File: src/rtl/ads1115_scan_ctrl.sv
// ADS1115 round-robin scan sequencer on top of a byte-level I2C command/response engine.
// Define ADS_OS_POLL_EN to poll the OS bit instead of waiting a fixed CONV_CYCLES.
module ads1115_scan_ctrl #(
    parameter logic [6:0] I2C_ADDR    = 7'h49,
    parameter logic [2:0] PGA         = 3'b010,
    parameter logic [2:0] DR          = 3'b100,
    parameter int         CONV_CYCLES = 216000,
    parameter int         POLL_MAX    = 16
) (
    input  logic        clk,
    input  logic        rst,
    input  logic        enable,
    input  logic [3:0]  chan_mask,
    output logic        cmd_valid,
    input  logic        cmd_ready,
    output logic [2:0]  cmd_op,
    output logic [7:0]  cmd_data,
    input  logic        rsp_valid,
    input  logic [7:0]  rsp_data,
    input  logic        rsp_nack,
    output logic        result_valid,
    output logic [1:0]  result_chan,
    output logic [15:0] result_data,
    output logic        busy,
    output logic        err_pulse
);
    localparam logic [2:0] S_IDLE      = 3'd0;
    localparam logic [2:0] S_ISSUE     = 3'd1;
    localparam logic [2:0] S_WAIT_RSP  = 3'd2;
    localparam logic [2:0] S_CONV_WAIT = 3'd3;
    localparam logic [2:0] S_PUBLISH   = 3'd4;
    localparam logic [2:0] S_ABORT     = 3'd5;

    localparam logic [2:0] OP_START     = 3'd0;
    localparam logic [2:0] OP_STOP      = 3'd1;
    localparam logic [2:0] OP_WRITE     = 3'd2;
    localparam logic [2:0] OP_READ_ACK  = 3'd3;
    localparam logic [2:0] OP_READ_NACK = 3'd4;

    localparam logic [7:0] ADDR_W  = {I2C_ADDR, 1'b0};
    localparam logic [7:0] ADDR_R  = {I2C_ADDR, 1'b1};
    localparam logic [7:0] CFG_LSB = {DR, 5'b00011};

    // Step numbering: config 0..5, optional poll block, pointer block, read block.
    localparam logic [4:0] A_STOP    = 5'd5;
`ifdef ADS_OS_POLL_EN
    localparam logic [4:0] POLL_BASE = 5'd6;
    localparam logic [4:0] C_BASE    = 5'd15;
    localparam int         PCW       = $clog2(POLL_MAX + 1);
`else
    localparam logic [4:0] C_BASE    = 5'd6;
    localparam int         TW        = $clog2(CONV_CYCLES + 1);
`endif
    localparam logic [4:0] D_BASE    = C_BASE + 5'd4;
    localparam logic [4:0] LAST_STEP = D_BASE + 5'd4;

    logic [2:0]  state_reg;
    logic [4:0]  step_reg;
    logic [1:0]  chan_reg;
    logic [15:0] data_reg;
    logic        cmd_valid_reg;
    logic [2:0]  cmd_op_reg;
    logic [7:0]  cmd_data_reg;
    logic        result_valid_reg;
    logic [1:0]  result_chan_reg;
    logic [15:0] result_data_reg;
    logic        err_pulse_reg;
    logic        abort_sent_reg;
`ifdef ADS_OS_POLL_EN
    logic [PCW-1:0] poll_cnt_reg;
`else
    logic [TW-1:0]  timer_reg;
`endif

    logic [1:0]  next_chan;
    logic [1:0]  cand;
    logic        found;
    logic [10:0] cur_cmd;

    function automatic logic [10:0] step_cmd(input logic [4:0] step, input logic [1:0] ch);
        logic [10:0] r;
        logic [4:0]  idx;
        r   = {OP_STOP, 8'h00};
        idx = 5'd0;
        if (step <= A_STOP) begin
            case (step)
                5'd0:    r = {OP_START, 8'h00};
                5'd1:    r = {OP_WRITE, ADDR_W};
                5'd2:    r = {OP_WRITE, 8'h01};
                5'd3:    r = {OP_WRITE, 1'b1, 1'b1, ch, PGA, 1'b1};
                5'd4:    r = {OP_WRITE, CFG_LSB};
                default: r = {OP_STOP, 8'h00};
            endcase
        end
`ifdef ADS_OS_POLL_EN
        else if (step < C_BASE) begin
            idx = step - POLL_BASE;
            case (idx)
                5'd0:    r = {OP_START, 8'h00};
                5'd1:    r = {OP_WRITE, ADDR_W};
                5'd2:    r = {OP_WRITE, 8'h01};
                5'd4:    r = {OP_START, 8'h00};
                5'd5:    r = {OP_WRITE, ADDR_R};
                5'd6:    r = {OP_READ_ACK, 8'h00};
                5'd7:    r = {OP_READ_NACK, 8'h00};
                default: r = {OP_STOP, 8'h00};
            endcase
        end
`endif
        else if (step < D_BASE) begin
            idx = step - C_BASE;
            case (idx)
                5'd0:    r = {OP_START, 8'h00};
                5'd1:    r = {OP_WRITE, ADDR_W};
                5'd2:    r = {OP_WRITE, 8'h00};
                default: r = {OP_STOP, 8'h00};
            endcase
        end else begin
            idx = step - D_BASE;
            case (idx)
                5'd0:    r = {OP_START, 8'h00};
                5'd1:    r = {OP_WRITE, ADDR_R};
                5'd2:    r = {OP_READ_ACK, 8'h00};
                5'd3:    r = {OP_READ_NACK, 8'h00};
                default: r = {OP_STOP, 8'h00};
            endcase
        end
        return r;
    endfunction

    assign cur_cmd = step_cmd(step_reg, chan_reg);

    // Round-robin: first enabled channel strictly after the last one, wrapping 3 -> 0.
    always_comb begin
        next_chan = chan_reg;
        cand      = 2'd0;
        found     = 1'b0;
        for (int i = 1; i <= 4; i++) begin
            cand = chan_reg + 2'(i);
            if (!found && chan_mask[cand]) begin
                next_chan = cand;
                found     = 1'b1;
            end
        end
    end

    always_ff @(posedge clk) begin
        if (rst) begin
            state_reg        <= S_IDLE;
            step_reg         <= 5'd0;
            chan_reg         <= 2'd3;
            data_reg         <= 16'h0000;
            cmd_valid_reg    <= 1'b0;
            cmd_op_reg       <= 3'd0;
            cmd_data_reg     <= 8'h00;
            result_valid_reg <= 1'b0;
            result_chan_reg  <= 2'd0;
            result_data_reg  <= 16'h0000;
            err_pulse_reg    <= 1'b0;
            abort_sent_reg   <= 1'b0;
`ifdef ADS_OS_POLL_EN
            poll_cnt_reg     <= '0;
`else
            timer_reg        <= '0;
`endif
        end else begin
            result_valid_reg <= 1'b0;
            err_pulse_reg    <= 1'b0;
            case (state_reg)
                S_IDLE: begin
                    if (enable && (chan_mask != 4'd0)) begin
                        chan_reg  <= next_chan;
                        step_reg  <= 5'd0;
                        state_reg <= S_ISSUE;
`ifdef ADS_OS_POLL_EN
                        poll_cnt_reg <= '0;
`endif
                    end
                end
                S_ISSUE: begin
                    if (!cmd_valid_reg) begin
                        cmd_valid_reg <= 1'b1;
                        cmd_op_reg    <= cur_cmd[10:8];
                        cmd_data_reg  <= cur_cmd[7:0];
                    end else if (cmd_ready) begin
                        cmd_valid_reg <= 1'b0;
                        state_reg     <= S_WAIT_RSP;
                    end
                end
                S_WAIT_RSP: begin
                    if (rsp_valid) begin
                        if (cur_cmd[10:8] == OP_WRITE && rsp_nack) begin
                            abort_sent_reg <= 1'b0;
                            state_reg      <= S_ABORT;
                        end else begin
                            if (cur_cmd[10:8] == OP_READ_ACK)  data_reg[15:8] <= rsp_data;
                            if (cur_cmd[10:8] == OP_READ_NACK) data_reg[7:0]  <= rsp_data;
                            if (step_reg == LAST_STEP) begin
                                result_valid_reg <= 1'b1;
                                result_chan_reg  <= chan_reg;
                                result_data_reg  <= data_reg;
                                state_reg        <= S_PUBLISH;
                            end
`ifdef ADS_OS_POLL_EN
                            // data_reg[15] holds OS from this poll's READ_ACK.
                            else if (step_reg == C_BASE - 5'd1) begin
                                if (data_reg[15]) begin
                                    step_reg  <= C_BASE;
                                    state_reg <= S_ISSUE;
                                end else if (poll_cnt_reg == PCW'(POLL_MAX - 1)) begin
                                    err_pulse_reg <= 1'b1;
                                    state_reg     <= S_IDLE;
                                end else begin
                                    poll_cnt_reg <= poll_cnt_reg + PCW'(1);
                                    step_reg     <= POLL_BASE;
                                    state_reg    <= S_ISSUE;
                                end
                            end
`else
                            // Load leaves room for the two cycles of ISSUE entry latency.
                            else if (step_reg == A_STOP) begin
                                timer_reg <= TW'(CONV_CYCLES - 3);
                                step_reg  <= C_BASE;
                                state_reg <= S_CONV_WAIT;
                            end
`endif
                            else begin
                                step_reg  <= step_reg + 5'd1;
                                state_reg <= S_ISSUE;
                            end
                        end
                    end
                end
`ifndef ADS_OS_POLL_EN
                S_CONV_WAIT: begin
                    if (timer_reg == '0) state_reg <= S_ISSUE;
                    else                 timer_reg <= timer_reg - TW'(1);
                end
`endif
                S_PUBLISH: state_reg <= S_IDLE;
                S_ABORT: begin
                    if (!abort_sent_reg) begin
                        if (!cmd_valid_reg) begin
                            cmd_valid_reg <= 1'b1;
                            cmd_op_reg    <= OP_STOP;
                            cmd_data_reg  <= 8'h00;
                        end else if (cmd_ready) begin
                            cmd_valid_reg  <= 1'b0;
                            abort_sent_reg <= 1'b1;
                        end
                    end else if (rsp_valid) begin
                        err_pulse_reg <= 1'b1;
                        state_reg     <= S_IDLE;
                    end
                end
                default: state_reg <= S_IDLE;
            endcase
        end
    end

    assign cmd_valid    = cmd_valid_reg;
    assign cmd_op       = cmd_op_reg;
    assign cmd_data     = cmd_data_reg;
    assign result_valid = result_valid_reg;
    assign result_chan  = result_chan_reg;
    assign result_data  = result_data_reg;
    assign err_pulse    = err_pulse_reg;
    assign busy         = (state_reg != S_IDLE);

endmodule
File: config.mk
export PLATFORM = asap7
export DESIGN_NAME = ads1115_scan_ctrl
export DESIGN_NICKNAME = d
export VERILOG_FILES = /design/src/rtl/ads1115_scan_ctrl.sv
export SDC_FILE = /design/constraint.sdc
export NUM_CORES = 1
export LEC_CHECK = 0
export BUFFER_PORTS_ARGS = -buffer_cell BUFx2_ASAP7_75t_R
export CAP_MARGIN = 10
export CELL_PAD_IN_SITES_DETAIL_PLACEMENT = 0
export CELL_PAD_IN_SITES_GLOBAL_PLACEMENT = 1
export CORE_UTILIZATION = 42
export CORNER = TC
export CTS_CLUSTER_SIZE = 30
export DETAILED_ROUTE_END_ITERATION = 7
export GPL_ROUTABILITY_DRIVEN = 0
export PLACE_DENSITY = 0.76
export SLEW_MARGIN = 10
export SYNTH_ARGS = -nofsm -noshare
export SYNTH_HDL_FRONTEND = slang
export SYNTH_SLANG_ARGS = --single-unit
File: constraint.sdc
# times in ps, capacitances in fF
create_clock -name clk -period 300 [get_ports clk]
set_clock_uncertainty 15 [all_clocks]
set_input_delay 45 -clock clk [delete_from_list [all_inputs] [get_ports clk]]
set_output_delay 45 -clock clk [all_outputs]
set_load 1 [all_outputs]
### Word level (Yosys, flattened, before mapping)

Index checks and enable logic that the tools add are counted.

* register bits after elaboration: 77
* input port bits: 18
* output and inout port bits: 33
* word-level logic and storage cells: 160

* $add $sub $neg: 7
* magnitude comparators: 6
* equal/unequal tests: 33
* multiplexer cells: 62
* bitwise operators: 6
* reductions and logical operators: 32

Operator list (number)
* 18-bit two-way mux: 5
* 10-bit one-hot mux with 5 select lines: 1
* 11-bit one-hot mux with 4 select lines: 1
* 3-bit two-way mux: 12
* 18-bit one-hot mux with 2 select lines: 1
* 2-bit != test (second input constant): 15
* 10-bit one-hot mux with 3 select lines: 1
* 5-bit by 2-bit == test with 1-bit output (second input constant): 5
* 5-bit two-way mux: 5
* 8-bit two-way mux: 3
* 11-bit two-way mux: 2
* 4-bit AND reduction: 5
* 18-bit zero test: 1
* 18-bit by 1-bit subtractor with 18-bit output (second input constant): 1
* 1-bit two-way mux: 17
* 8-bit one-hot mux with 2 select lines: 1
* 5-bit by 1-bit == test with 1-bit output (second input constant): 3
* 5-bit zero test: 3
* 3-bit one-hot mux with 5 select lines: 1
* 3-bit by 2-bit == test with 1-bit output (second input constant): 4
* 2-bit by 3-bit less-than comparator with 1-bit output (second input constant): 4
* 5-bit by 3-bit == test with 1-bit output (second input constant): 2
* 5-bit one-hot mux with 2 select lines: 1
* 1-bit binary-select mux with 2-bit select: 4
* 27 further kinds: 48

### Logic depth before layout (Yosys ltp)

* depth after elaboration: 14
* mapped depth: 9
* mapped depth without buffers: 6

### Worst setup path after synthesis

No wires, ideal clock.

* kind: reg-to-reg
* start: register timer_reg[0]
* end: register timer_reg[10]
* setup time: 20.4 ps
* arrival: 281.4 ps
* required time: 264.6 ps
* setup slack: -16.8 ps
* stages on the path, launching flop included: 9
* buffers on the path: 2
* clock period less this slack: 316.8 ps
* cells stage by stage: DFFHQNx1 > AND3x1 > BUFx3 > AND4x1 > AOI21x1 > OA21x2 > BUFx4f > OAI21x1 > AO33x2

* word-level cells in the longest chain between the ends: 3
* elaborated cells on any way between the ends: 6
* those cells by class: 1 x add/sub; 1 x eq/ne; 2 x mux; 2 x reduce/logical

RTL lines
* from (decl): RTL line 72 `logic [TW-1:0] timer_reg;`
* from (signal assigned): RTL line 222 `timer_reg <= TW'(CONV_CYCLES - 3);`
* from (signal assigned): RTL line 237 `else timer_reg <= timer_reg - TW'(1);`
* 18-bit by 1-bit subtractor with 18-bit output / 18-bit zero test (equally long branches): RTL line 237, 236
* 18-bit two-way mux / 2-bit != test (equally long branches)
* 18-bit one-hot mux with 2 select lines / 6-bit AND reduction (equally long branches)

Several ways; a longest one is shown, not always the timed one. The select of a mux whose other input is x is not followed.
A chain may end at the register's enable or synchronous reset.

### Final worst setup path

* start: register step_reg[0]
* end: register result_data_reg[6], in the netlist result_data[6]

* word-level cells in the longest chain between the ends: 9
* elaborated cells on any way between the ends: 26
* those cells by class: 2 x add/sub; 2 x order compare; 11 x eq/ne; 5 x mux; 1 x bitwise; 5 x reduce/logical

RTL lines
* from (decl): RTL line 58 `logic [4:0] step_reg;`
* from (signal assigned): RTL line 228 `step_reg <= step_reg + 5'd1;`
* 5-bit by 4-bit subtractor with 5-bit output / 5-bit by 3-bit subtractor with 5-bit output (equally long branches): RTL line 119, 111
* 5-bit by 2-bit == test with 1-bit output (tied with other cells): RTL line 120 `case (idx)`
* 11-bit one-hot mux with 4 select lines / 10-bit one-hot mux with 3 select lines (equally long branches): RTL line 120, 112
* 11-bit two-way mux: RTL line 110 `else if (step < D_BASE) begin`
* 11-bit two-way mux: RTL line 85 `if (step <= A_STOP) begin`
* 3-bit by 2-bit == test with 1-bit output: RTL line 192 `if (cur_cmd[10:8] == OP_WRITE && rsp_nack) begin`
* 1-bit logical AND: RTL line 192
* 1-bit NOT (no line)
* 4-bit AND reduction (no line) (*)
* to (signal assigned): RTL line 201 `result_data_reg <= data_reg;`
* to (decl): RTL line 66 `logic [15:0] result_data_reg;`

Mark *: on every way between the ends. The rest lies on a longest branch, timed or not.

==> impl_results.md <==
- Status: complete, but fails checks
- Violated checks: setup timing
- Tot GR Track Use: 7.63%
- Vias in the first global route: 4128
- Setup TNS Final: -1.99 ps
- Final hold violation count: 0
- Drc violations: 0
- Synthesized area: 58.5 um2
- Proportion of netlist area held by the largest area contributor: 37.4%
- Fraction of registers with async set or reset after synthesis: 0%
- Worst-Skew Late Latency: 64 ps
- Synth top area cells: DFFHQNx1_ASAP7_75t_R 37%, OA211x2_ASAP7_75t_R 9.2%, NAND2x1_ASAP7_75t_R 6.6%
- Proportion of synthesized chip area in sequential cells: 37.4%
- Height of the die: 13.8 um
- Die width: 13.8 um
- Clock tree from TritonCTS: built
- Sequential cell area in the final layout: 21.9 um2
- RSZ-0062 raised after global routing: true
- TritonCTS buffer count: 9
- Initial standard-cell utilization of the core: 42.8%
- Count of different cell masters after synthesis: 38
- H-Tree Depth: 3
- Placed Instances: 633
- Cell types with the highest counts after synthesis: 75 x DFFHQNx1_ASAP7_75t_R, 71 x INVx1_ASAP7_75t_R, 46 x OA211x2_ASAP7_75t_R, 44 x NAND2x1_ASAP7_75t_R, 26 x AND3x1_ASAP7_75t_R
- Leak Pwr: 0.0797 uW
- Worst slack at placement: -6.29 ps
- Endpoints failing setup: 2
- Worst slew margin relative to its limit: 73.8%
- Non-filler instance count after layout: 676
- FP Rows: 43
- Mean cell area of the mapped netlist: 0.123 um2
- Signed area change from the synthesized netlist to the final layout: 23.3%
- Clock-pin slew on the worst setup and hold paths: 24 ps
- Kind of end point of the critical path: flop
- Clock Tree Root: BUFx4_ASAP7_75t_R
- Max VDD drop: 5020 uV
- Via density per instance: 6.76
- Final net count: 603
- Diodes inserted: 0
- Total Power Consumption: 779 uW
- Number of flip-flops under the largest register name: 18
- Wire length of the first global-routing pass: 1920 um
- Number of buffers inserted by port buffering: 49
- Area taken by multi-input logic gates: 31.3 um2
- Gr ovfl total: 0
- DR pass1 iterations: 3
- Transition at the pin with the smallest max-transition slack: 83.7 ps
- Cell count after synthesis: 477
- Number of maximum-capacitance constraint violations: 0
- Peak fanout along the critical path: 6
- Iter 0 DRT Violations: 85
- Number of buffers on the longest clock path: 2
- Core box area: 137 um2
- Post-Synthesis Net Count: 495
- Power density cells: 10800 nW/um2
- Total number of vias: 4570
- Critical Path Start Type: flop
- Number of synthesized register bits: 75
- Path type of the worst setup path: flop to flop
- Layout fillers: 738
- Wire per inst: 1.79 um
- Period minus WS final: 301 ps
- Setup slack after layout: -1.31 ps
- Number of clock sinks seen by CTS: 75
- CP arrival: 347 ps
- Worst endpoint required time: 346 ps
- Full die area: 190 um2
- Library cell with the highest instance count after synthesis: DFFHQNx1_ASAP7_75t_R
- Synthesis warning total: 1
- Reg-to-reg setup timing slack: -1 ps
- Max Transition Viols Final: 0
- Ports: 51
- Hold/Removal Path Class: input port to flop
- Share of cells above drive strength 1: 44.7%
- Max Clk Rate: 3.32 GHz
- Pin count of the biggest net entering global routing: 65
- Half-perimeter wire length after placement: 853 um
- Most used flip-flop cell after synthesis: DFFHQNx1_ASAP7_75t_R
- Total wire length after detailed routing: 1210 um
- Antenna-violating nets left: 0
- Final clock period utilization by the worst path: 100%
- Cell accounting for the most synthesized area: DFFHQNx1_ASAP7_75t_R
## per-layer routing
metal	vias up	track usage [%]	wire, um
M5	0	2.46	34
M6	0	0	0
M2	2433	18.1	507
M7	-	0	0
M1	1867	-	-
M4	43	1.99	88
M3	227	14.7	583
## layout by cell type, fill, tap and decap left out, types with 12 or more instances in the layout
| cell type | count |
|---|---|
| INVx1_ASAP7_75t_R | 68 |
| NOR2x1_ASAP7_75t_R | 17 |
| DFFHQNx1_ASAP7_75t_R | 73 |
| NAND2x1_ASAP7_75t_R | 41 |
| AND3x1_ASAP7_75t_R | 24 |
| AND2x2_ASAP7_75t_R | 20 |
| OA211x2_ASAP7_75t_R | 46 |
| AO21x1_ASAP7_75t_R | 23 |
| BUFx3_ASAP7_75t_R | 58 |
| OAI21x1_ASAP7_75t_R | 12 |
| OR3x1_ASAP7_75t_R | 19 |
| BUFx2_ASAP7_75t_R | 61 |
| OA21x2_ASAP7_75t_R | 21 |
## cell families after synthesis
kind of cell	count (synthesis)	synth area share, %
AO/OA/AOI/OAI	133	26.2
XOR/XNOR	3	0.823
adder cells (fa/ha/maj)	1	0.224
buffers and inverters	106	10.2
flip-flops	75	37.4
other	1	0.0748
AND/OR/NAND/NOR	158	25.1
## worst paths after layout
check          startpoint             end  depth (start not counted)
max reg2reg   step_reg[0]  result_data[6]                          7
max           step_reg[0]  result_data[6]                          7
min reg2reg  timer_reg[5]    timer_reg[5]                          1
min                enable    state_reg[2]                          4
## critical path: stages (launching register included)
cell                  delay [ps]
DFFHQNx2_ASAP7_75t_R          78
XOR2x2_ASAP7_75t_R            44
AND2x4_ASAP7_75t_R            19
OA211x2_ASAP7_75t_R           29
AND5x2_ASAP7_75t_R            39
BUFx6f_ASAP7_75t_R            25
NAND2x1_ASAP7_75t_R            9
OA211x2_ASAP7_75t_R           36
## report_power, final
group | total, uW | leakage, uW | internal [uW] | switching [uW]
registers | 322 | 0.0165 | 311 | 10.7
clock network | 242 | 0.00293 | 129 | 112
logic | 215 | 0.0603 | 106 | 110
total | 779 | 0.0797 | 546 | 233
## repair_timing
item	4_1_cts	5_1_grt
resized for setup	6	10
hold endpoints to repair	9	0
hold buffers	9	0
gates cloned	0	4
pin swaps	0	10
endpoints found under the setup margin	18	34
setup buffers	5	9
## per-stage QoR
stage | cell area (um2) | util (%) | hold slack, ps
2_1_floorplan | 58.8 | - | 39.5
3_3_place_gp | 67.1 | 49.1 | 47.5
3_5_place_dp | 67.1 | 49.1 | 47.8
4_1_cts | 70.6 | 51.7 | 7.63
5_1_grt | 72.1 | 52.7 | 6.47
6_report | 72.1 | 52.7 | 8.22
## area by class of cell
class                   count  area share [%]
inverters                  73            4.55
multi-input cells         297            43.4
tie cells                   1          0.0607
repair buffers            128            15.1
well taps                  86            3.48
clock inverters             4           0.445
clock buffers              12            2.59
flip-flops and latches     75            30.4
Power figures use the tool's default switching activity.
